This design was run with a modified .lib file in place of the original IHP SG13G2 PDK's. Gate delays, capacitances and power were changed (see the excerpt below), so these are not the results of the original IHP SG13G2. The PDK's .lef, .gds and wire RC files are unchanged.

[src/rtl/hangy_pkg.sv]
// Shared constants, types and helpers for the hangy player-side guess encoder.
package hangy_pkg;

   localparam int unsigned WORD_W      = 12;
   localparam int unsigned CODE_W      = 5;
   localparam int unsigned STATUS_W    = 7;
   localparam int unsigned NUM_LETTERS = 26;
   localparam int unsigned STROBE_BIT  = 5;

   localparam logic [7:0]        KEY_ENTER  = 8'h0D;
   localparam logic [7:0]        ASCII_LC_A = 8'h61;
   localparam logic [7:0]        ASCII_UC_A = 8'h41;
   localparam logic [CODE_W-1:0] START_CODE = 5'd31;

   typedef enum logic [1:0] {IDLE, DRIVE, HOLD} guess_state_e;
   typedef enum logic [1:0] {K_LETTER, K_START, K_BAD} key_kind_e;

   // Strobed guess word: strobe at STROBE_BIT, code in the low bits, upper bits zero.
   function automatic logic [WORD_W-1:0] make_guess(input logic [CODE_W-1:0] code);
      logic [WORD_W-1:0] w;
      w             = '0;
      w[STROBE_BIT] = 1'b1;
      w[CODE_W-1:0] = code;
      return w;
   endfunction

   function automatic logic [2:0] popcount5(input logic [4:0] v);
      logic [2:0] sum;
      sum = '0;
      for (int i = 0; i < 5; i++) sum = sum + 3'(v[i]);
      return sum;
   endfunction

endpackage

[src/rtl/guess_classify.sv]
// Combinational ASCII keystroke classifier: letter (case-folded), start command, or bad key.
module guess_classify
   import hangy_pkg::*;
(
   input  logic [7:0]        i_key,
   output key_kind_e         o_kind,
   output logic [CODE_W-1:0] o_idx
);

   logic w_is_lc;
   logic w_is_uc;

   assign w_is_lc = (i_key >= ASCII_LC_A) && (i_key <= 8'h7A);
   assign w_is_uc = (i_key >= ASCII_UC_A) && (i_key <= 8'h5A);

   always_comb begin
      o_kind = K_BAD;
      o_idx  = '0;
      if (w_is_lc) begin
         o_kind = K_LETTER;
         o_idx  = CODE_W'(i_key - ASCII_LC_A);
      end else if (w_is_uc) begin
         o_kind = K_LETTER;
         o_idx  = CODE_W'(i_key - ASCII_UC_A);
      end else if (i_key == KEY_ENTER) begin
         o_kind = K_START;
         o_idx  = START_CODE;
      end
   end

endmodule

[src/rtl/guess_encoder.sv]
// Player-side front end for the hangy controller: keystrokes in, spaced strobed guesses out,
// repeat suppression, and registered game-status flags.
module guess_encoder
   import hangy_pkg::*;
#(
   parameter int unsigned GAP_CYCLES = 8
) (
   input  logic                clk,
   input  logic                reset,
   input  logic [7:0]          key_data,
   input  logic                key_valid,
   output logic                key_ready,
   output logic [WORD_W-1:0]   chip_input,
   input  logic [STATUS_W-1:0] chip_output,
   output logic                game_won,
   output logic                game_lost,
   output logic [2:0]          letters_found,
   output logic                dup_pulse,
   output logic                bad_key_pulse
);

   localparam int unsigned CNT_W = $clog2(GAP_CYCLES + 1);

   guess_state_e             r_state;
   logic [CNT_W-1:0]         r_gap_cnt;
   logic [NUM_LETTERS-1:0]   r_used_mask;
   logic [WORD_W-1:0]        r_chip_input;
   logic                     r_key_ready;
   logic                     r_game_won;
   logic                     r_game_lost;
   logic [2:0]               r_letters_found;
   logic                     r_dup_pulse;
   logic                     r_bad_key_pulse;

   key_kind_e                w_kind;
   logic [CODE_W-1:0]        w_idx;
   logic                     w_game_over;
   logic                     w_accept;

   guess_classify u_classify (
      .i_key  (key_data),
      .o_kind (w_kind),
      .o_idx  (w_idx)
   );

   assign w_game_over = r_game_won | r_game_lost;
   assign w_accept    = key_valid & r_key_ready;

   always_ff @(posedge clk) begin
      if (reset) begin
         r_state         <= IDLE;
         r_gap_cnt       <= '0;
         r_used_mask     <= '0;
         r_chip_input    <= '0;
         r_key_ready     <= 1'b0;
         r_game_won      <= 1'b0;
         r_game_lost     <= 1'b0;
         r_letters_found <= '0;
         r_dup_pulse     <= 1'b0;
         r_bad_key_pulse <= 1'b0;
      end else begin
         r_game_won      <= chip_output[5];
         r_game_lost     <= chip_output[6];
         r_letters_found <= popcount5(chip_output[4:0]);
         r_dup_pulse     <= 1'b0;
         r_bad_key_pulse <= 1'b0;

         case (r_state)
            IDLE: begin
               r_key_ready  <= 1'b1;
               r_chip_input <= '0;
               if (w_accept) begin
                  case (w_kind)
                     K_LETTER: begin
                        if (!w_game_over && r_used_mask[w_idx]) begin
                           r_dup_pulse <= 1'b1;
                        end else begin
                           // After game over any letter restarts the controller, so the mask starts fresh.
                           if (w_game_over) r_used_mask <= '0;
                           else             r_used_mask[w_idx] <= 1'b1;
                           r_chip_input <= make_guess(w_idx);
                           r_key_ready  <= 1'b0;
                           r_state      <= DRIVE;
                        end
                     end
                     K_START: begin
                        r_used_mask  <= '0;
                        r_chip_input <= make_guess(START_CODE);
                        r_key_ready  <= 1'b0;
                        r_state      <= DRIVE;
                     end
                     default: r_bad_key_pulse <= 1'b1;
                  endcase
               end
            end
            DRIVE: begin
               r_chip_input <= '0;
               r_key_ready  <= 1'b0;
               r_gap_cnt    <= CNT_W'(GAP_CYCLES);
               r_state      <= HOLD;
            end
            HOLD: begin
               r_chip_input <= '0;
               r_gap_cnt    <= r_gap_cnt - CNT_W'(1);
               if (r_gap_cnt == CNT_W'(1)) begin
                  r_key_ready <= 1'b1;
                  r_state     <= IDLE;
               end
            end
            default: begin
               r_chip_input <= '0;
               r_key_ready  <= 1'b0;
               r_state      <= IDLE;
            end
         endcase
      end
   end

   assign key_ready     = r_key_ready;
   assign chip_input    = r_chip_input;
   assign game_won      = r_game_won;
   assign game_lost     = r_game_lost;
   assign letters_found = r_letters_found;
   assign dup_pulse     = r_dup_pulse;
   assign bad_key_pulse = r_bad_key_pulse;

endmodule

[config.mk]
export PLATFORM = ihp-sg13g2
export DESIGN_NAME = guess_encoder
export DESIGN_NICKNAME = d
export VERILOG_FILES = /design/src/rtl/hangy_pkg.sv /design/src/rtl/guess_classify.sv /design/src/rtl/guess_encoder.sv
export SDC_FILE = /design/constraint.sdc
export NUM_CORES = 1
export LEC_CHECK = 0
export BUFFER_PORTS_ARGS = -buffer_cell sg13g2_buf_2
export CAP_MARGIN = 20
export CELL_PAD_IN_SITES_DETAIL_PLACEMENT = 1
export CELL_PAD_IN_SITES_GLOBAL_PLACEMENT = 1
export CORE_ASPECT_RATIO = 1.25
export CORE_MARGIN = 18
export CORE_UTILIZATION = 45
export CTS_CLUSTER_SIZE = 6
export DETAILED_ROUTE_END_ITERATION = 6
export LIB_FILES = /design/modified/sg13g2_stdcell_typ_1p20V_25C.lib
export PLACE_DENSITY = 0.76
export SETUP_SLACK_MARGIN = 0.3
export SYNTH_ARGS = -nofsm -noshare
export SYNTH_HDL_FRONTEND = slang
export SYNTH_SLANG_ARGS = --single-unit
[constraint.sdc]
create_clock -name clk -period 1.7 [get_ports clk]
set_input_delay 0.255 -clock clk [delete_from_list [all_inputs] [get_ports clk]]
set_output_delay 0.255 -clock clk [all_outputs]
set_load 0.02 [all_outputs]
[ihp-sg13g2_excerpts/config.mk]
# Some lines of ihp-sg13g2/config.mk
# The design's config.mk overrides what is set with ?=.
export DONT_USE_CELLS += \
sg13g2_lgcp_1 \
sg13g2_sighold \
sg13g2_slgcp_1 \
sg13g2_dfrbp_2
export MIN_ROUTING_LAYER    ?= Metal2
export MAX_ROUTING_LAYER    ?= Metal5
[ihp-sg13g2_excerpts/tech.lef]
# Some lines of ihp-sg13g2/lef/sg13g2_tech.lef
LAYER Metal2
  TYPE ROUTING ;
  DIRECTION VERTICAL ;
  PITCH 0.48 ;
  WIDTH 0.20 ;
END Metal2
LAYER Metal3
  TYPE ROUTING ;
  DIRECTION HORIZONTAL ;
  PITCH 0.42 ;
  WIDTH 0.20 ;
END Metal3
LAYER Metal4
  TYPE ROUTING ;
  DIRECTION VERTICAL ;
  PITCH 0.48 ;
  WIDTH 0.20 ;
END Metal4
LAYER Metal5
  TYPE ROUTING ;
  DIRECTION HORIZONTAL ;
  PITCH 0.42 ;
  WIDTH 0.20 ;
END Metal5
# Some lines of ihp-sg13g2/lef/sg13g2_stdcell.lef
SITE CoreSite
  CLASS CORE ;
  SIZE 0.48 BY 3.78 ;
END CoreSite
[ihp-sg13g2_excerpts/setRC.tcl]
# Some lines of ihp-sg13g2/setRC.tcl
# Resistance in kohm and capacitance in pF, per um of wire. Final timing uses extracted values instead.
set_layer_rc -layer Metal2 -resistance 2.53519E-03 -capacitance 1.69121E-04
set_layer_rc -layer Metal3 -resistance 1.54329E-03 -capacitance 1.82832E-04
set_layer_rc -layer Metal4 -resistance 6.31424E-04 -capacitance 1.66454E-04
set_layer_rc -layer Metal5 -resistance 6.84051E-04 -capacitance 8.57431E-05
set_wire_rc -signal -resistance 2.07259E-03 -capacitance 1.73072E-04
set_wire_rc -clock -resistance 2.48603E-03 -capacitance 1.44812E-04
[ihp-sg13g2_excerpts/modified/cells.lib]
/* modified .lib (not the original values) */
/* Excerpt of the modified library that the flow read. Cells: for some kinds of gate, the type with
   the most total area after synthesis of run 1. Some cells of the worst setup path after synthesis
   of run 1 are included. Some of that path's arcs have their delay table, with only the index
   points near the path's slews and loads. Of an arc's conditions, only those that set its delay on
   the path are kept. Further tables are examples, with their first few index points only. Other
   cells, attributes and tables are omitted. */
/* /design/modified/sg13g2_stdcell_typ_1p20V_25C.lib (modified) */
library (sg13g2_stdcell_typ_1p20V_25C) {
  delay_model : table_lookup;
  capacitive_load_unit (1,pf);
  leakage_power_unit : "1pW";
  time_unit : "1ns";
  voltage_unit : "1V";
  nom_voltage : 1.2;
  power_lut_template (POWER_7x7ds1) {
    variable_1 : input_transition_time;
    variable_2 : total_output_net_capacitance;
  }
  lu_table_template (TIMING_DELAY_7x7ds1) {
    variable_1 : input_net_transition;
    variable_2 : total_output_net_capacitance;
  }
  power_lut_template (passive_POWER_7x1ds1) {
    variable_1 : input_transition_time;
  }
  cell (sg13g2_a21oi_1) {
    area : 9.072;
    cell_leakage_power : 141.951;
    pin (Y) {
      direction : "output";
      function : "!((A1*A2)+B1)";
      max_capacitance : 0.3;
    }
    pin (A1) {
      direction : "input";
      capacitance : 0.00310434;
    }
    pin (A2) {
      direction : "input";
      capacitance : 0.00314097;
    }
    pin (B1) {
      direction : "input";
      capacitance : 0.00296464;
    }
  }
  cell (sg13g2_a221oi_1) {
    area : 14.5152;
    pin (Y) {
      direction : "output";
      function : "!((A1*A2)+(B1*B2)+C1)";
      max_capacitance : 0.3;
      timing () {
        related_pin : "B2";
        timing_sense : negative_unate;
        timing_type : combinational;
        when : "(A1 * !A2 * B1 * !C1)";
        cell_rise (TIMING_DELAY_7x7ds1) {
          index_1 ("0.0186, 0.0966");
          index_2 ("0.001, 0.0234, 0.039");
          values ( \
            "0.0751352, 0.21483, 0.310907", \
            "0.0953869, 0.236313, 0.332623" \
          );
        }
      }
    }
    pin (A1) {
      direction : "input";
      capacitance : 0.00305555;
    }
    pin (A2) {
      direction : "input";
      capacitance : 0.00309254;
    }
    pin (B1) {
      direction : "input";
      capacitance : 0.00301227;
    }
    pin (B2) {
      direction : "input";
      capacitance : 0.00311121;
    }
    pin (C1) {
      direction : "input";
      capacitance : 0.00294158;
    }
  }
  cell (sg13g2_and2_1) {
    area : 9.072;
    cell_leakage_power : 192.654;
    pin (X) {
      direction : "output";
      function : "(A*B)";
      max_capacitance : 0.3;
      timing () {
        related_pin : "A";
        timing_sense : positive_unate;
        timing_type : combinational;
        cell_fall (TIMING_DELAY_7x7ds1) {
          index_1 ("0.0186, 0.0966, 0.174");
          index_2 ("0.001, 0.0234");
          values ( \
            "0.0422854, 0.0842235", \
            "0.0674531, 0.110437", \
            "0.0831397, 0.127325" \
          );
        }
      }
    }
    pin (A) {
      direction : "input";
      capacitance : 0.00266969;
    }
    pin (B) {
      direction : "input";
      capacitance : 0.00266293;
    }
  }
  cell (sg13g2_buf_1) {
    area : 7.2576;
    cell_leakage_power : 94.8726;
    pin (X) {
      direction : "output";
      function : "A";
      max_capacitance : 0.3;
    }
    pin (A) {
      direction : "input";
      capacitance : 0.00190125;
    }
  }
  cell (sg13g2_buf_16) {
    area : 45.36;
    pin (X) {
      direction : "output";
      function : "A";
      max_capacitance : 4.8;
      timing () {
        related_pin : "A";
        timing_sense : positive_unate;
        timing_type : combinational;
        cell_fall (TIMING_DELAY_7x7ds1) {
          index_1 ("0.0186, 0.0966");
          index_2 ("0.001, 0.3744, 0.624");
          values ( \
            "0.0732226, 0.15029, 0.191762", \
            "0.116182, 0.19475, 0.23612" \
          );
        }
      }
    }
    pin (A) {
      direction : "input";
      capacitance : 0.0143219;
    }
  }
  cell (sg13g2_dfrbpq_1) {
    area : 48.9888;
    cell_leakage_power : 796.405;
    pin (Q) {
      direction : "output";
      function : "IQ";
      max_capacitance : 0.3;
      timing () {
        related_pin : "CLK";
        timing_sense : non_unate;
        timing_type : rising_edge;
        cell_rise (TIMING_DELAY_7x7ds1) {
          index_1 ("0.0186, 0.0966, 0.174");
          index_2 ("0.001, 0.0234");
          values ( \
            "0.14537, 0.206047", \
            "0.180311, 0.241523", \
            "0.204183, 0.265283" \
          );
        }
      }
    }
    pin (CLK) {
      direction : "input";
      capacitance : 0.00216035;
      internal_power () {
        rise_power (passive_POWER_7x1ds1) {
          index_1 ("0.0186, 0.0966");
          values ( \
            "0.012041, 0.0116199" \
          );
        }
      }
    }
    pin (D) {
      direction : "input";
      capacitance : 0.0011073;
    }
    pin (RESET_B) {
      direction : "input";
      capacitance : 0.00396759;
    }
    ff (IQ,IQN) {
      clear : "RESET_B'";
      clocked_on : "CLK";
      next_state : "D";
    }
  }
  cell (sg13g2_inv_1) {
    area : 5.4432;
    cell_leakage_power : 101.435;
    pin (Y) {
      direction : "output";
      function : "!(A)";
      max_capacitance : 0.3;
      timing () {
        related_pin : "A";
        timing_sense : negative_unate;
        timing_type : combinational;
        cell_rise (TIMING_DELAY_7x7ds1) {
          index_1 ("0.0186, 0.0966, 0.174");
          index_2 ("0.001, 0.0234, 0.039");
          values ( \
            "0.0240607, 0.0993294, 0.14992", \
            "0.0466051, 0.149033, 0.20164", \
            "0.0578674, 0.188405, 0.247147" \
          );
        }
      }
    }
    pin (A) {
      direction : "input";
      capacitance : 0.00232263;
    }
  }
  cell (sg13g2_mux2_1) {
    area : 18.144;
    cell_leakage_power : 261.119;
    pin (X) {
      direction : "output";
      function : "(!S*A0)+(S*A1)";
      max_capacitance : 0.3;
      timing () {
        related_pin : "S";
        timing_sense : negative_unate;
        timing_type : combinational;
        when : "(A0 * !A1)";
        cell_fall (TIMING_DELAY_7x7ds1) {
          index_1 ("0.0966, 0.174, 0.3294");
          index_2 ("0.001, 0.0234");
          values ( \
            "0.177152, 0.245137", \
            "0.199064, 0.266928", \
            "0.230495, 0.298456" \
          );
        }
      }
    }
    pin (A0) {
      direction : "input";
      capacitance : 0.00222444;
    }
    pin (A1) {
      direction : "input";
      capacitance : 0.00230769;
    }
    pin (S) {
      direction : "input";
      capacitance : 0.00404025;
    }
  }
  cell (sg13g2_nand2_1) {
    area : 7.2576;
    cell_leakage_power : 115.369;
    pin (Y) {
      direction : "output";
      function : "!(A*B)";
      max_capacitance : 0.3;
      internal_power () {
        related_pin : "B";
        rise_power (POWER_7x7ds1) {
          index_1 ("0.0186, 0.0966, 0.174");
          index_2 ("0.001, 0.0234, 0.039");
          values ( \
            "0.00180306, 0.00193944, 0.00191662", \
            "0.00166205, 0.00181361, 0.00181841", \
            "0.00176959, 0.00175661, 0.00179091" \
          );
        }
      }
    }
    pin (A) {
      direction : "input";
      capacitance : 0.00251076;
    }
    pin (B) {
      direction : "input";
      capacitance : 0.00259096;
    }
  }
  cell (sg13g2_nand4_1) {
    area : 10.8864;
    pin (Y) {
      direction : "output";
      function : "!(A*B*C*D)";
      max_capacitance : 0.3;
      timing () {
        related_pin : "D";
        timing_sense : negative_unate;
        timing_type : combinational;
        cell_fall (TIMING_DELAY_7x7ds1) {
          index_1 ("0.0186, 0.0966");
          index_2 ("0.001, 0.0234");
          values ( \
            "0.0638764, 0.200885", \
            "0.0837714, 0.223288" \
          );
        }
      }
    }
    pin (A) {
      direction : "input";
      capacitance : 0.0024978;
    }
    pin (B) {
      direction : "input";
      capacitance : 0.002619;
    }
    pin (C) {
      direction : "input";
      capacitance : 0.00263529;
    }
    pin (D) {
      direction : "input";
      capacitance : 0.00260943;
    }
  }
  cell (sg13g2_nor2b_1) {
    area : 9.072;
    cell_leakage_power : 127.653;
    pin (Y) {
      direction : "output";
      function : "!(A+!B_N)";
      max_capacitance : 0.3;
    }
    pin (A) {
      direction : "input";
      capacitance : 0.0026019;
    }
    pin (B_N) {
      direction : "input";
      capacitance : 0.00201668;
    }
  }
  cell (sg13g2_nor4_2) {
    area : 21.7728;
    pin (Y) {
      direction : "output";
      function : "!(A+B+C+D)";
      max_capacitance : 0.6;
      timing () {
        related_pin : "C";
        timing_sense : negative_unate;
        timing_type : combinational;
        cell_rise (TIMING_DELAY_7x7ds1) {
          index_1 ("0.0186, 0.0966");
          index_2 ("0.001, 0.0468");
          values ( \
            "0.107958, 0.432477", \
            "0.135895, 0.463302" \
          );
        }
      }
    }
    pin (A) {
      direction : "input";
      capacitance : 0.0051254;
    }
    pin (B) {
      direction : "input";
      capacitance : 0.00508827;
    }
    pin (C) {
      direction : "input";
      capacitance : 0.00504813;
    }
    pin (D) {
      direction : "input";
      capacitance : 0.00492523;
    }
  }
  cell (sg13g2_o21ai_1) {
    area : 9.072;
    cell_leakage_power : 158.3;
    pin (Y) {
      direction : "output";
      function : "!((A1+A2)*B1)";
      max_capacitance : 0.3;
      timing () {
        related_pin : "A1";
        timing_sense : negative_unate;
        timing_type : combinational;
        cell_rise (TIMING_DELAY_7x7ds1) {
          index_1 ("0.0186, 0.0966, 0.174");
          index_2 ("0.001, 0.0234, 0.039");
          values ( \
            "0.062831, 0.210209, 0.311125", \
            "0.0896274, 0.24067, 0.341852", \
            "0.107051, 0.266739, 0.368291" \
          );
        }
      }
      internal_power () {
        related_pin : "B1";
        rise_power (POWER_7x7ds1) {
          index_1 ("0.0186, 0.0966");
          index_2 ("0.001, 0.0234");
          values ( \
            "0.00212315, 0.002767", \
            "0.00193088, 0.00247109" \
          );
        }
      }
    }
    pin (A1) {
      direction : "input";
      capacitance : 0.00289953;
    }
    pin (A2) {
      direction : "input";
      capacitance : 0.00287292;
    }
    pin (B1) {
      direction : "input";
      capacitance : 0.00276028;
    }
  }
  cell (sg13g2_or3_1) {
    area : 12.7008;
    cell_leakage_power : 101.196;
    pin (X) {
      direction : "output";
      function : "(A+B+C)";
      max_capacitance : 0.3;
      timing () {
        related_pin : "A";
        timing_sense : positive_unate;
        timing_type : combinational;
        cell_rise (TIMING_DELAY_7x7ds1) {
          index_1 ("0.0186, 0.0966, 0.174");
          index_2 ("0.001, 0.0234, 0.039");
          values ( \
            "0.0464806, 0.0951818, 0.126653", \
            "0.0759182, 0.124903, 0.156346", \
            "0.0959321, 0.145704, 0.177119" \
          );
        }
      }
    }
    pin (A) {
      direction : "input";
      capacitance : 0.00293148;
    }
    pin (B) {
      direction : "input";
      capacitance : 0.00285622;
    }
    pin (C) {
      direction : "input";
      capacitance : 0.00271548;
    }
  }
  cell (sg13g2_tiehi) {
    area : 7.2576;
    cell_leakage_power : 49.9368;
    pin (L_HI) {
      direction : "output";
      function : "1";
    }
  }
  cell (sg13g2_xnor2_1) {
    area : 14.5152;
    cell_leakage_power : 202.558;
    pin (Y) {
      direction : "output";
      function : "!(A^B)";
      max_capacitance : 0.3;
      timing () {
        related_pin : "A";
        timing_sense : non_unate;
        timing_type : combinational;
        cell_rise (TIMING_DELAY_7x7ds1) {
          index_1 ("0.0186, 0.0966");
          index_2 ("0.001, 0.0234, 0.039");
          values ( \
            "0.0369893, 0.126762, 0.187916", \
            "0.0557177, 0.148636, 0.210038" \
          );
        }
      }
    }
    pin (A) {
      direction : "input";
      capacitance : 0.00427256;
    }
    pin (B) {
      direction : "input";
      capacitance : 0.00386712;
    }
  }
}
Results with the modified .lib:
### Word-level counts from Yosys, hierarchy flattened

Cells that the tools add are included.

* output and inout bits: 20
* logic and storage cells: 80
* bits in registers: 52
* input port bits: 18

* multiplexer cells: 27
* add/subtract/negate cells: 7
* $lt $le $gt $ge: 6
* eq/ne operators: 10
* reduce and logical (&&, ||, !) cells: 14
* bitwise operators: 6

Operators with widths (count)
* 26-bit 2-to-1 mux: 2
* 26-bit case mux with 2 select lines: 1
* 26-bit OR: 1
* 8-bit by 7-bit greater-or-equal comparator with 1-bit output (second input constant): 2
* 8-bit by 7-bit less-or-equal comparator with 1-bit output (second input constant): 2
* 5-bit 2-to-1 mux: 3
* 2-bit 2-to-1 mux: 6
* 6-bit case mux with 2 select lines: 1
* 5-bit by 1-bit subtractor with 5-bit output (second input constant): 2
* 8-bit by 4-bit equality test with 1-bit output (second input constant): 1
* 4-bit case mux with 2 select lines: 1
* 4-bit AND reduction: 2
* 3-bit by 1-bit adder with 3-bit output: 2
* 5-bit by 6-bit less-than comparator with 1-bit output (second input constant): 1
* 1-bit 2-to-1 mux: 6
* 6-bit 2-to-1 mux: 1
* 2-bit != test (second input constant): 3
* 2-bit case mux with 3 select lines: 1
* 1-bit binary-select mux with 5-bit select: 1
* 1-bit demux with 5-bit select: 1
* 5-bit by 1-bit greater-or-equal comparator with 1-bit output (second input constant): 1
* 2-bit by 1-bit equality test with 1-bit output (second input constant): 2
* 4-bit by 1-bit equality test with 1-bit output (second input constant): 1
* 1-bit logical AND: 4
* 17 further kinds: 22

### Depth between registers and ports, before layout

Gate-level depths: netlist of run 1.

* depth after elaboration: 12
* depth in mapped cells: 12
* mapped depth without buffers: 8

### Modules after synthesis

From an unflattened synthesis of run 1, not the netlist that was laid out.

* cell total of the unflattened synthesis: 273
* area, all modules: 4621.1 µm²

By module, submodules not included
* guess_encoder: cells each 243, times used 1, seq. area each 2253.5 µm², area an instance 4305.4 µm²
* guess_classify: cells each 30, times used 1, seq. area each 0.0 µm², area an instance 315.7 µm²

### Worst setup path before layout of run 1

No wires, ideal clock.

* path kind: input to register
* start: input port key_data[0]
* end: register r_chip_input[0], in the netlist chip_input[0]
* slack: 0.130 ns
* stages on the path: 11
* arrival time: 1.439 ns
* setup time: 0.131 ns
* required time: 1.569 ns
* path buffers: 3
* cell sequence: buf_8 nor2_1 mux2_1 and2_1 a221oi_1 and4_1 nand4_1 and2_1 buf_8 buf_16 nor4_2

* longest elaborated chain between the ends: 9
* elaborated cells on any way between the ends: 22
* classes of those cells: add/sub (2); order compare (4); eq/ne (2); mux (10); reduce/logical (4)

RTL lines
* start: declaration: RTL line guess_encoder.sv:10 `input logic [7:0] key_data,`
* 8-bit by 7-bit greater-or-equal comparator with 1-bit output (tied with other cells): RTL line guess_classify.sv:14 `assign w_is_uc = (i_key >= ASCII_UC_A) && (i_key <= 8'h5A);`
* 1-bit logical AND or 5-bit 2-to-1 mux (tied branches): RTL line guess_classify.sv:14, guess_classify.sv:25
* 5-bit 2-to-1 mux: RTL line guess_classify.sv:22 `end else if (w_is_uc) begin`
* 5-bit 2-to-1 mux: RTL line guess_classify.sv:19 `if (w_is_lc) begin`
* 1-bit binary-select mux with 5-bit select: RTL line guess_encoder.sv:75 `if (!w_game_over && r_used_mask[w_idx]) begin`
* 1-bit 2-to-1 mux (implied by the code): RTL line guess_encoder.sv:75
* 1-bit logical AND: RTL line guess_encoder.sv:75
* 6-bit 2-to-1 mux: RTL line guess_encoder.sv:75
* 6-bit case mux with 2 select lines *: RTL line guess_encoder.sv:73 `case (w_kind)`
* end signal: assignment: RTL line guess_encoder.sv:81 `r_chip_input <= make_guess(w_idx);`
* end signal: assignment: RTL line guess_encoder.sv:88 `r_chip_input <= make_guess(START_CODE);`
* end: declaration: RTL line guess_encoder.sv:27 `logic [WORD_W-1:0] r_chip_input;`

Mark *: on every way between the ends. The rest lies on a longest branch, timed or not. The select of a mux whose other input is x is not followed.
A chain may end at the register's enable or synchronous reset.

### Final worst setup path of run 1

* start: input port key_data[0]
* end: register r_chip_input[5], in the netlist chip_input[5]

The elaborated chain is that of the path after synthesis.

### The excerpt's cells in the synthesized netlist of run 1

Cells by type
* dfrbpq_1: count 46, total area 2253.5 µm²
* o21ai_1: count 44, total area 399.2 µm²
* nand2_1: count 46, total area 333.8 µm²
* and2_1: count 18, total area 163.3 µm²
* nor2b_1: count 17, total area 154.2 µm²
* mux2_1: count 8, total area 145.2 µm²
* buf_1: count 18, total area 130.6 µm²
* a21oi_1: count 12, total area 108.9 µm²
* nand4_1: count 10, total area 108.9 µm²
* xnor2_1: count 6, total area 87.1 µm²
* a221oi_1: count 5, total area 72.6 µm²
* nor4_2: count 3, total area 65.3 µm²
* or3_1: count 5, total area 63.5 µm²
* buf_16: count 1, total area 45.4 µm²
* inv_1: count 8, total area 43.5 µm²
* tiehi: count 1, total area 7.3 µm²
* other types (19): count 94, total area 1001.4 µm²
* total: count 342, total area 5183.6 µm²

### Worst setup path after synthesis of run 1, arc by arc

No wires, ideal clock.

* path kind: input to register
* arrival at the input port: 0.2550 ns

Arcs
* buf_8: arc A->X, edges fall->fall, slew at the input 0.0000 ns, load capacitance 0.0325 pF, arc delay 0.0756 ns
* nor2_1: arc A->Y, edges fall->rise, slew at the input 0.0314 ns, load capacitance 0.0145 pF, arc delay 0.1481 ns
* mux2_1: arc S->X, edges rise->fall, slew at the input 0.1609 ns, load capacitance 0.0127 pF, arc delay 0.2308 ns
* and2_1: arc A->X, edges fall->fall, slew at the input 0.0644 ns, load capacitance 0.0132 pF, arc delay 0.0802 ns
* a221oi_1: arc B2->Y, edges fall->rise, slew at the input 0.0382 ns, load capacitance 0.0025 pF, arc delay 0.0894 ns
* and4_1: arc A->X, edges rise->rise, slew at the input 0.0712 ns, load capacitance 0.0027 pF, arc delay 0.1053 ns
* nand4_1: arc D->Y, edges rise->fall, slew at the input 0.0287 ns, load capacitance 0.0051 pF, arc delay 0.0916 ns
* and2_1: arc B->X, edges fall->fall, slew at the input 0.0762 ns, load capacitance 0.0071 pF, arc delay 0.0776 ns
* buf_8: arc A->X, edges fall->fall, slew at the input 0.0257 ns, load capacitance 0.0281 pF, arc delay 0.0881 ns
* buf_16: arc A->X, edges fall->fall, slew at the input 0.0305 ns, load capacitance 0.0324 pF, arc delay 0.0863 ns
* nor4_2: arc C->Y, edges fall->rise, slew at the input 0.0260 ns, load capacitance 0.0011 pF, arc delay 0.1113 ns

* arrival time: 1.4394 ns
* required time: 1.5691 ns
* slack: 0.1297 ns

Results with the modified .lib:
==> results of run 1 <==
final timing paths:
kind / start / end / slack, ns / cells past startpoint
setup / recovery: key_data[0] / chip_input[5]$_SDFF_PP0_ / 0.27 / 13
hold / removal: chip_output[5] / game_won$_SDFF_PP0_ / 0.16 / 2
setup reg to reg: r_state[0]$_SDFFE_PP0P_ / r_used_mask[11]$_SDFFE_PP0P_ / 0.40 / 8
hold reg to reg: r_used_mask[23]$_SDFFE_PP0P_ / r_used_mask[23]$_SDFFE_PP0P_ / 0.26 / 2
kinds of logic after synthesis:
group,Yosys count
buffers and inverters,36
AO/OA/AOI/OAI,68
XOR/XNOR,7
flip-flops,46
other,2
multiplexers,8
AND/OR/NAND/NOR,175
sequential cells by signal, indices dropped and copies added, names as in the netlist:
name and count:
r_used_mask 26, game_won 1, r_state 2, letters_found 3, dup_pulse 1, chip_input 6
bad_key_pulse 1, r_gap_cnt 4, key_ready 1, game_lost 1
power by group through the flow:
stage               registers (mW)  logic [mW]  clock network (mW)
finish                        1.62       0.253               0.400
global route                  1.62       0.280               0.453
CTS                           1.62       0.217               0.417
detailed placement            1.64       0.210                   0
global placement              1.64       0.204                   0
floorplan                     1.65       0.135                   0
synthesized netlist by cell type, types with 2 or more instances:
cell type,instances
sg13g2_dfrbpq_1,46
sg13g2_nand2_1,46
sg13g2_o21ai_1,44
sg13g2_and2_1,18
sg13g2_buf_1,18
sg13g2_nor2_1,18
sg13g2_nor2b_1,17
sg13g2_nand3_1,16
sg13g2_a21oi_1,12
sg13g2_nand3b_1,10
sg13g2_nand4_1,10
sg13g2_nor3_1,9
sg13g2_inv_1,8
sg13g2_mux2_1,8
sg13g2_nand2b_1,8
sg13g2_xnor2_1,6
sg13g2_a221oi_1,5
sg13g2_or3_1,5
sg13g2_a22oi_1,4
sg13g2_buf_4,4
sg13g2_buf_8,4
sg13g2_nor4_1,4
sg13g2_or2_1,4
sg13g2_a21o_1,3
sg13g2_nor4_2,3
sg13g2_and3_1,2
sg13g2_and4_1,2
layout make-up:
cell class                 count  area share (%)
tie                           52            5.69
clock inverter                 2           0.164
clock buffer                   9            1.97
multi-input combinational    258            39.2
timing repair buffer         116            18.3
sequential                    46            34.0
inverter                       8           0.657
metrics by stage:
stage          TNS, ns  total power, mW  setup WS (ns)
2_1_floorplan        0             1.78          0.172
3_3_place_gp    -0.170             1.84        -0.0225
4_1_cts              0             2.25          0.283
6_report             0             2.27          0.267
5_1_grt              0             2.35          0.183
3_5_place_dp    -0.824             1.85        -0.0627
critical path, delay by kind of cell:
family          cells  cell delay [ns]
compound gates      4             0.41
buf+inv             5             0.54
simple gates        4             0.37
layer usage:
layer	wire length (µm)	GRT usage, %	vias up
Metal3	4440	10.9	61
Metal2	6860	22.4	1209
Metal4	414	0.234	2
Metal5	15	0	-
Metal1	-	-	1467
what timing repair did:
item | 4_1_cts | 5_1_grt
endpoints found under the setup margin | 31 | 34
setup buffers | 2 | 11
endpoints found under the hold margin | 0 | 0
pin swaps | 2 | 16
resized for setup | 10 | 42
==> insert_results.sql, run 1 <==
INSERT INTO impl_metrics (metric_group, metric, value, unit) VALUES
('synthesis', 'syn_area', '0.00518', 'mm²'),
('sta', 'final-setup-viol-count', '0', ''),
('pwr', 'max-vdd-ir-drop', '3470', 'µV'),
('grt', 'grt_antenna_before_repair', '0', ''),
('sta', 'maxSlewViolCount', '0', ''),
('critical_path', 'worstPathRequired', '1.84', 'ns'),
('route', 'dr_total_vias', '2739', ''),
('grt', 'grt_first_pass_wirelength', '18300', 'µm'),
('cells_and_area', 'fin_area', '0.00663', 'mm²'),
('cells_and_area', 'fin_nets', '509', ''),
('pwr', 'p_leak', '254', 'nW'),
('floorplan', 'core_outline_area', '0.0112', 'mm²'),
('clock_tree', 'cts-root-buf', 'sg13g2_buf_4', ''),
('cells_and_area', 'final-seq-area', '0.00225', 'mm²'),
('synthesis', 'synth_area_leaders', 'sg13g2_dfrbpq_1 43%, sg13g2_o21ai_1 7.7%, sg13g2_nand2_1 6.4%, sg13g2_and2_1 3.2%, sg13g2_nor2b_1 3.0%', ''),
('synthesis', 'yosys-mux-area-fraction', '2.80', '%'),
('clock_tree', 'cts_tree', 'done', ''),
('clock_tree', 'cts_hold_repair.buffers', '0', ''),
('grt', 'maximum_number_of_pins_on_one_net_before_global_route_repair', '9', ''),
('pwr', 'power_per_standard_cell_area', '343', 'mW/mm²'),
('grt', 'total_global_routing_track_utilization', '7.98', '%'),
('floorplan', 'floorplan.io_pins', '38', ''),
('placed_design', 'dp.cells', '467', ''),
('critical_path', 'worst_setup_path_start_kind', 'input port', ''),
('floorplan', 'die-area', '0.0206', 'mm²'),
('synthesis', 'synth_cells', '342', ''),
('pwr', 'share_comb_of_total_power', '11.1', '%'),
('grt', 'grt_pass1_vias', '2881', ''),
('sta', 'tightestPinTransition', '0.315', 'ns'),
('cells_and_area', 'mostFrequentLayoutCell', 'sg13g2_buf_1', ''),
('cells_and_area', 'stdcell_count', '491', ''),
('critical_path', 'cell_with_the_biggest_individual_delay_on_the_critical_path', 'sg13g2_a221oi_1', ''),
('pwr', 'seq_power_share', '71.2', '%'),
('synthesis', 'netlist.top_cell.by_area', 'sg13g2_dfrbpq_1', ''),
('floorplan', 'num_rows', '31', ''),
('synthesis', 'synth_top_flop_cell', 'sg13g2_dfrbpq_1', ''),
('critical_path', 'endpoint_kind_of_the_worst_setup_timing_path', 'flip-flop', ''),
('pwr', 'clock_power_share', '17.6', '%'),
('floorplan', 'initial_utilization', '46.3', '%'),
('sta', 'hold_viol', '0', ''),
('clock_tree', 'htree_levels', '3', ''),
('synthesis', 'yosys.area_share.xor_xnor', '1.96', '%'),
('route', 'drt_drc_violations_left', '0', ''),
('synthesis', 'synth_compound_area_share', '12.8', '%'),
('floorplan', 'chipHeight', '156', 'µm'),
('synthesis', 'synthDistinctLibCells', '35', ''),
('outcome', 'outcome', 'complete, no violations', ''),
('critical_path', 'critPathKind', 'in -> reg', ''),
('sta', 'number_of_max_fanout_violations_in_the_final_report', '0', ''),
('cells_and_area', 'mostFrequentLayoutCells', '60 x sg13g2_buf_1, 46 x sg13g2_dfrbpq_1, 46 x sg13g2_tiehi', ''),
('pwr', 'netSwitchingFraction', '15.3', '%'),
('route', 'drt-initial-drc-count', '153', ''),
('floorplan', 'tapCellCount', '0', ''),
('job', 'drv_cap', '0', ''),
('sta', 'final_min_period_over_clock_period', '84.3', '%'),
('cells_and_area', 'multi_input_area', '0.00260', 'mm²'),
('sta', 'worst_clock_skew', '0.00851', 'ns'),
('route', 'avgViaCountPerCell', '5.58', ''),
('route', 'final_antenna_net_count', '0', ''),
('synthesis', 'synthSimpleGateAreaFrac', '31.4', '%'),
('route', 'drt_pre_antenna_iters', '4', ''),
('hold_path', 'min-delay-path-class', 'in -> reg', ''),
('placed_design', 'dpl-instance-area', '0.00604', 'mm²'),
('sta', 'fmax', '698', 'MHz'),
('sta', 'maxSlewHeadroom', '87.5', '%'),
('cells_and_area', 'antenna-diode-count', '0', ''),
('critical_path', 'cp.arrival', '1.57', 'ns'),
('grt', 'grt_overflow_total', '0', ''),
('cells_and_area', 'layout.core_utilization', '59.2', '%'),
('synthesis', 'ys_ff_latch', '46', ''),
('cells_and_area', 'area_growth', '27.9', '%');
Note: power is estimated with default switching activity, not from simulation.
==> inputs of run 2 (changes only) <==
- clock period: 1.7 -> 1.35 ns (I/O delays scaled with it)
Results with the modified .lib:
==> insert_results.sql, run 2 (synthesis gave the netlist of run 1 again) <==
INSERT INTO impl_metrics (metric_group, metric, value, unit) VALUES
('outcome', 'outcome', 'complete, but fails checks', ''),
('outcome', 'violations', 'setup timing', ''),
('cells_and_area', 'final-seq-area', '0.00225', 'mm²'),
('clock_tree', 'number_of_buffers_created_by_cts', '9', ''),
('critical_path', 'timing.critical_path.fanout_max', '8', ''),
('critical_path', 'ordered_list_of_cells_on_the_worst_path', 'buf_16 > nor4_2 > a221oi_1 > buf_2 > buf_1 > o21ai_1 > buf_2 > nor2_2 > a21oi_2 > buf_8 > buf_8 > nand4_1 > o21ai_1', ''),
('pwr', 'clock_power_share', '17.6', '%'),
('floorplan', 'floorplan.io_pins', '38', ''),
('pwr', 'p_leak', '224', 'nW'),
('pwr', 'switching_power', '0.487', 'mW'),
('route', 'drt_drc_violations_left', '0', ''),
('critical_path', 'worstPathRequired', '1.49', 'ns'),
('sta', 'hold_viol', '0', ''),
('clock_tree', 'worst_skew_pair_later_pin_latency', '0.26', 'ns'),
('critical_path', 'endpoint_kind_of_the_worst_setup_timing_path', 'flip-flop', ''),
('critical_path', 'worst_setup_path_start_kind', 'input port', ''),
('job', 'drv_cap', '0', ''),
('grt', 'grt_overflow_total', '0', ''),
('sta', 'worst_clock_skew', '0.00825', 'ns'),
('cells_and_area', 'largest_register_ff_count', '26', ''),
('sta', 'final-setup-viol-count', '34', ''),
('route', 'drt-initial-drc-count', '329', ''),
('floorplan', 'chipHeight', '156', 'µm'),
('sta', 'timing.final.ws_setup', '-0.167', 'ns'),
('floorplan', 'die-area', '0.0206', 'mm²'),
('critical_path', 'crit_family', 'buffers and inverters', ''),
('critical_path', 'critPathKind', 'in -> reg', ''),
('cells_and_area', 'mostFrequentLayoutCells', '84 x sg13g2_buf_1, 46 x sg13g2_dfrbpq_1, 46 x sg13g2_tiehi', ''),
('pwr', 'cellInternalPower', '2.47', 'mW'),
('cells_and_area', 'post_route_cells_drive_above_1_share', '20.8', '%'),
('cells_and_area', 'multi_input_area', '0.00267', 'mm²'),
('route', 'drt_pre_antenna_iters', '4', ''),
('floorplan', 'die_x', '132', 'µm'),
('route', 'avgViaCountPerCell', '6.08', ''),
('sta', 'rsz0062_at_grt', 'yes', ''),
('clock_tree', 'ctsLongestPathBuffers', '2', ''),
('floorplan', 'initial_utilization', '46.3', '%'),
('grt', 'maximum_number_of_pins_on_one_net_before_global_route_repair', '9', ''),
('floorplan', 'tapCellCount', '0', ''),
('sta', 'fmax', '659', 'MHz'),
('sta', 'final.min_clock_period', '1.52', 'ns'),
('sta', 'maxSlewHeadroom', '86.5', '%'),
('floorplan', 'core_outline_area', '0.0112', 'mm²'),
('pwr', 'power_per_standard_cell_area', '405', 'mW/mm²'),
('cells_and_area', 'mostFrequentLayoutCell', 'sg13g2_buf_1', ''),
('critical_path', 'max_stage_delay', '0.20', 'ns'),
('cells_and_area', 'antenna-diode-count', '0', ''),
('hold_path', 'min-delay-path-class', 'in -> reg', ''),
('pwr', 'share_comb_of_total_power', '13.6', '%'),
('route', 'wl_per_cell', '28.5', 'µm'),
('pwr', 'max-vdd-ir-drop', '4410', 'µV'),
('grt', 'grt_first_pass_wirelength', '21200', 'µm'),
('clock_tree', 'cts_hold_repair.buffers', '0', ''),
('placed_design', 'post-dp-hpwl', '9700', 'µm'),
('route', 'dr_total_vias', '3215', ''),
('cells_and_area', 'max_flop_register', 'r_used_mask', ''),
('placed_design', 'placement.io_buffers', '31', ''),
('pwr', 'netSwitchingFraction', '16.4', '%'),
('clock_tree', 'cts-root-buf', 'sg13g2_buf_4', ''),
('cells_and_area', 'area_growth', '41.1', '%'),
('cells_and_area', 'fin_nets', '547', ''),
('pwr', 'seq_power_share', '68.8', '%'),
('clock_tree', 'htree_levels', '3', ''),
('critical_path', 'cp.arrival', '1.65', 'ns'),
('clock_tree', 'cts_tree', 'done', ''),
('sta', 'maxSlewViolCount', '0', ''),
('critical_path', 'path_buf_inv', '6', ''),
('sta', 'final_min_period_over_clock_period', '112', '%'),
('sta', 'tightestPinTransition', '0.338', 'ns'),
('sta', 'number_of_max_fanout_violations_in_the_final_report', '0', ''),
('route', 'wirelength', '15100', 'µm'),
('route', 'final_antenna_net_count', '0', ''),
('cells_and_area', 'filler_cell_count', '752', ''),
('clock_tree', 'clk_transition_reported_paths', '0.05', 'ns'),
('cells_and_area', 'layout.core_utilization', '65.4', '%'),
('grt', 'total_global_routing_track_utilization', '9.29', '%'),
('sta', 'tns', '-3.57', 'ns'),
('placed_design', 'weighted_congestion_reported_at_the_end_of_routability_driven_placement', '0.499', ''),
('grt', 'grt_antenna_before_repair', '0', ''),
('floorplan', 'num_rows', '31', ''),
('grt', 'grt_pass1_vias', '3215', ''),
('clock_tree', 'cts.sink_count', '46', ''),
('critical_path', 'cell_with_the_biggest_individual_delay_on_the_critical_path', 'sg13g2_nor4_2', '');
## run 2: stage by stage
| step | std cells | worst slack (ns) | power (mW) | area (µm²) | hold WS, ns |
|---|---|---|---|---|---|
| finish | 529 | -0.167 | 2.96 | 7320 | 0.102 |
| floorplan | 392 | -0.126 | 2.25 | 5640 | 0.230 |
| detailed placement | 494 | -0.473 | 2.35 | 6250 | 0.245 |
| global placement | 493 | -0.311 | 2.34 | 6240 | 0.239 |
| global route | 529 | -0.233 | 3.05 | 7320 | 0.0756 |
| CTS | 522 | 0.0220 | 2.92 | 7040 | 0.0809 |
## run 2: final cells by class
type                            count  area share (%)
Inverter                            8           0.595
Clock buffer                        9            1.79
Sequential cell                    46            30.8
Tie cell                           52            5.16
Clock inverter                      2           0.149
Multi-Input combinational cell    258            36.5
Timing Repair Buffer              154            25.0
## run 2: layer usage
| layer | global-route usage [%] | routed length, µm |
|---|---|---|
| Metal4 | 1.03 | 1290 |
| Metal5 | 0 | 14 |
| Metal2 | 26.5 | 8350 |
| Metal3 | 11.9 | 5430 |
## run 2: power groups by stage
stage / registers [mW] / clock network [mW] / logic, mW
floorplan: 2.07 / 0 / 0.173
global placement: 2.07 / 0 / 0.271
detailed placement: 2.07 / 0 / 0.280
CTS: 2.04 / 0.530 / 0.350
global route: 2.03 / 0.585 / 0.432
finish: 2.04 / 0.521 / 0.403
## run 2: path summary, 6_finish.rpt
kind	slack [ns]	startpoint	endpoint	depth (start not counted)
hold / removal	0.10	chip_output[6]	game_lost$_SDFF_PP0_	2
setup reg to reg	0.05	r_used_mask[10]$_SDFFE_PP0P_	chip_input[2]$_SDFF_PP0_	10
hold reg to reg	0.26	r_used_mask[8]$_SDFFE_PP0P_	r_used_mask[8]$_SDFFE_PP0P_	2
setup / recovery	-0.17	key_data[0]	r_used_mask[7]$_SDFFE_PP0P_	13
## run 2: what timing repair did
action                                 in CTS  in global routing
pin swaps                                  34                 10
setup endpoints to repair                  36                 36
endpoints found under the hold margin       0                  0
resized for setup                          70                 23
setup buffers                              17                  7
==> inputs of run 3 (changes only) <==
- RECOVER_POWER: unset -> 100
Results with the modified .lib:
==> insert_results.sql, run 3 (synthesis gave the netlist of run 1 again) <==
INSERT INTO impl_metrics (metric_group, metric, value, unit) VALUES
('clock_tree', 'cts-root-buf', 'sg13g2_buf_4', ''),
('clock_tree', 'number_of_buffers_created_by_cts', '9', ''),
('hold_path', 'worstHoldPathCells', '2', ''),
('route', 'dr_total_vias', '3220', ''),
('hold_path', 'min_to', 'game_lost$_SDFF_PP0_', ''),
('critical_path', 'path_buf_inv', '6', ''),
('placed_design', 'dpl-instance-area', '0.00625', 'mm²'),
('route', 'wirelength', '15000', 'µm'),
('clock_tree', 'ctsLongestPathBuffers', '2', ''),
('clock_tree', 'worst_skew_pair_later_pin_latency', '0.26', 'ns'),
('sta', 'number_of_max_fanout_violations_in_the_final_report', '0', ''),
('placed_design', 'weighted_congestion_reported_at_the_end_of_routability_driven_placement', '0.499', ''),
('placed_design', 'post-dp-hpwl', '9700', 'µm'),
('critical_path', 'reg2regPathDepth', '10', ''),
('grt', 'grt_pass1_vias', '3215', ''),
('floorplan', 'initial_utilization', '46.3', '%'),
('critical_path', 'crit_family', 'buffers and inverters', ''),
('job', 'drv_cap', '0', ''),
('grt', 'grt_overflow_total', '0', ''),
('floorplan', 'floorplan.io_pins', '38', ''),
('cells_and_area', 'fin_nets', '547', ''),
('hold_path', 'min-delay-path-class', 'in -> reg', ''),
('cells_and_area', 'post_route_cells_drive_above_1_share', '17.6', '%'),
('cells_and_area', 'layout.core_utilization', '65.1', '%'),
('critical_path', 'worstPathRequired', '1.49', 'ns'),
('hold_path', 'worstHoldStart', 'chip_output[6]', ''),
('critical_path', 'max_stage_delay', '0.20', 'ns'),
('route', 'drt_drc_violations_left', '0', ''),
('floorplan', 'core_outline_area', '0.0112', 'mm²'),
('sta', 'rsz0062_at_grt', 'yes', ''),
('critical_path', 'r2r_end', 'chip_input[2]$_SDFF_PP0_', ''),
('sta', 'timing.final.ws_setup', '-0.146', 'ns'),
('floorplan', 'chipHeight', '156', 'µm'),
('floorplan', 'num_rows', '31', ''),
('pwr', 'max-vdd-ir-drop', '4400', 'µV'),
('critical_path', 'cp.arrival', '1.63', 'ns'),
('route', 'avgViaCountPerCell', '6.09', ''),
('sta', 'fin_worst_hold_slack', '0.105', 'ns'),
('clock_tree', 'cts_tree', 'done', ''),
('cells_and_area', 'mostFrequentLayoutCells', '101 x sg13g2_buf_1, 46 x sg13g2_dfrbpq_1, 46 x sg13g2_tiehi', ''),
('outcome', 'violations', 'setup timing', ''),
('pwr', 'p_leak', '224', 'nW'),
('sta', 'final_min_period_over_clock_period', '111', '%'),
('grt', 'maximum_number_of_pins_on_one_net_before_global_route_repair', '9', ''),
('critical_path', 'worst_setup_path_start_kind', 'input port', ''),
('floorplan', 'die_x', '132', 'µm'),
('floorplan', 'tapCellCount', '0', ''),
('placed_design', 'placement.io_buffers', '31', ''),
('cells_and_area', 'antenna-diode-count', '0', ''),
('critical_path', 'ordered_list_of_cells_on_the_worst_path', 'buf_16 > nor4_2 > a221oi_1 > buf_2 > buf_1 > o21ai_1 > buf_2 > nor2_2 > a21oi_2 > buf_8 > buf_8 > nand4_1 > o21ai_1', ''),
('cells_and_area', 'max_flop_register', 'r_used_mask', ''),
('cells_and_area', 'fin_area', '0.00728', 'mm²'),
('sta', 'maxSlewViolCount', '0', ''),
('clock_tree', 'clk_transition_reported_paths', '0.05', 'ns'),
('sta', 'maxSlewHeadroom', '86.5', '%'),
('route', 'drt-initial-drc-count', '328', ''),
('sta', 'hold_viol', '0', ''),
('grt', 'grt_first_pass_wirelength', '21200', 'µm'),
('sta', 'fmax', '669', 'MHz'),
('sta', 'tightestPinTransition', '0.339', 'ns'),
('route', 'drt_pre_antenna_iters', '4', ''),
('clock_tree', 'cts_hold_repair.buffers', '0', ''),
('grt', 'grt_antenna_before_repair', '0', ''),
('critical_path', 'cell_with_the_biggest_individual_delay_on_the_critical_path', 'sg13g2_nor4_2', ''),
('floorplan', 'die-area', '0.0206', 'mm²'),
('pwr', 'power_per_standard_cell_area', '405', 'mW/mm²'),
('cells_and_area', 'area_growth', '40.5', '%'),
('cells_and_area', 'mostFrequentLayoutCell', 'sg13g2_buf_1', ''),
('critical_path', 'setup.reg_to_reg.worst_slack', '0.04', 'ns'),
('sta', 'final-setup-viol-count', '34', ''),
('clock_tree', 'htree_levels', '3', ''),
('sta', 'final.min_clock_period', '1.50', 'ns'),
('critical_path', 'endpoint_kind_of_the_worst_setup_timing_path', 'flip-flop', ''),
('sta', 'worst_clock_skew', '0.00723', 'ns'),
('outcome', 'outcome', 'complete, but fails checks', ''),
('route', 'wl_per_cell', '28.4', 'µm'),
('critical_path', 'critPathKind', 'in -> reg', ''),
('critical_path', 'reg2reg_from', 'r_used_mask[10]$_SDFFE_PP0P_', ''),
('clock_tree', 'cts.sink_count', '46', ''),
('cells_and_area', 'largest_register_ff_count', '26', ''),
('critical_path', 'timing.critical_path.fanout_max', '8', ''),
('route', 'final_antenna_net_count', '0', ''),
('grt', 'total_global_routing_track_utilization', '9.29', '%');
run 3: how the worst max path moves through the flow:
| stage | from | to | slack [ns] | cells after the start |
|---|---|---|---|---|
| 2_1_floorplan | key_data[1] | chip_input[0]$_SDFF_PP0_ | -0.13 | 11 |
| 3_3_place_gp | key_data[0] | r_used_mask[8]$_SDFFE_PP0P_ | -0.31 | 11 |
| 3_5_place_dp | key_data[3] | r_used_mask[15]$_SDFFE_PP0P_ | -0.47 | 12 |
| 4_1_cts | key_data[0] | chip_input[2]$_SDFF_PP0_ | 0.02 | 11 |
| 5_1_grt | key_data[0] | r_used_mask[15]$_SDFFE_PP0P_ | -0.24 | 13 |
| 6_report | key_data[0] | r_used_mask[7]$_SDFFE_PP0P_ | -0.15 | 13 |
run 3: area by class of cell:
| type | count | area, µm² |
|---|---|---|
| tie | 52 | 377 |
| clock inverter | 2 | 10.9 |
| fill | 759 | 3910 |
| timing repair buffer | 154 | 1800 |
| multi-input combinational | 258 | 2670 |
| inverter | 8 | 43.5 |
| clock buffer | 9 | 131 |
| sequential | 46 | 2250 |
run 3: metal layers:
layer | routed length [µm] | global-route usage, % | share of wire, % | vias to the layer above
Metal1 | - | - | - | 1541
Metal2 | 8310 | 26.5 | 55 | 1521
Metal3 | 5480 | 11.9 | 36 | 158
Metal4 | 1250 | 1.03 | 8.3 | 0
Metal5 | 0 | 0 | 0 | -
run 3: stage by stage:
stage | instances | setup WS [ns] | TNS (ns) | power (mW)
floorplan | 392 | -0.126 | -2.66 | 2.25
global placement | 493 | -0.311 | -9.31 | 2.34
detailed placement | 494 | -0.473 | -12.13 | 2.35
CTS | 522 | 0.0220 | 0 | 2.92
global route | 529 | -0.236 | -5.70 | 3.05
finish | 529 | -0.146 | -3.31 | 2.95
run 3: where the power goes:
group          switching, mW  internal (mW)
Clock                  0.273          0.245
Sequential           0.00763           2.03
Combinational          0.204          0.195
Total                  0.484           2.47
run 3: what timing repair did:
item,4_1_cts,5_1_grt
pin swaps,34,10
endpoints found under the setup margin,36,36
setup buffers,17,7
cloned,0,0
endpoints found under the hold margin,0,0
gates resized for setup,70,23
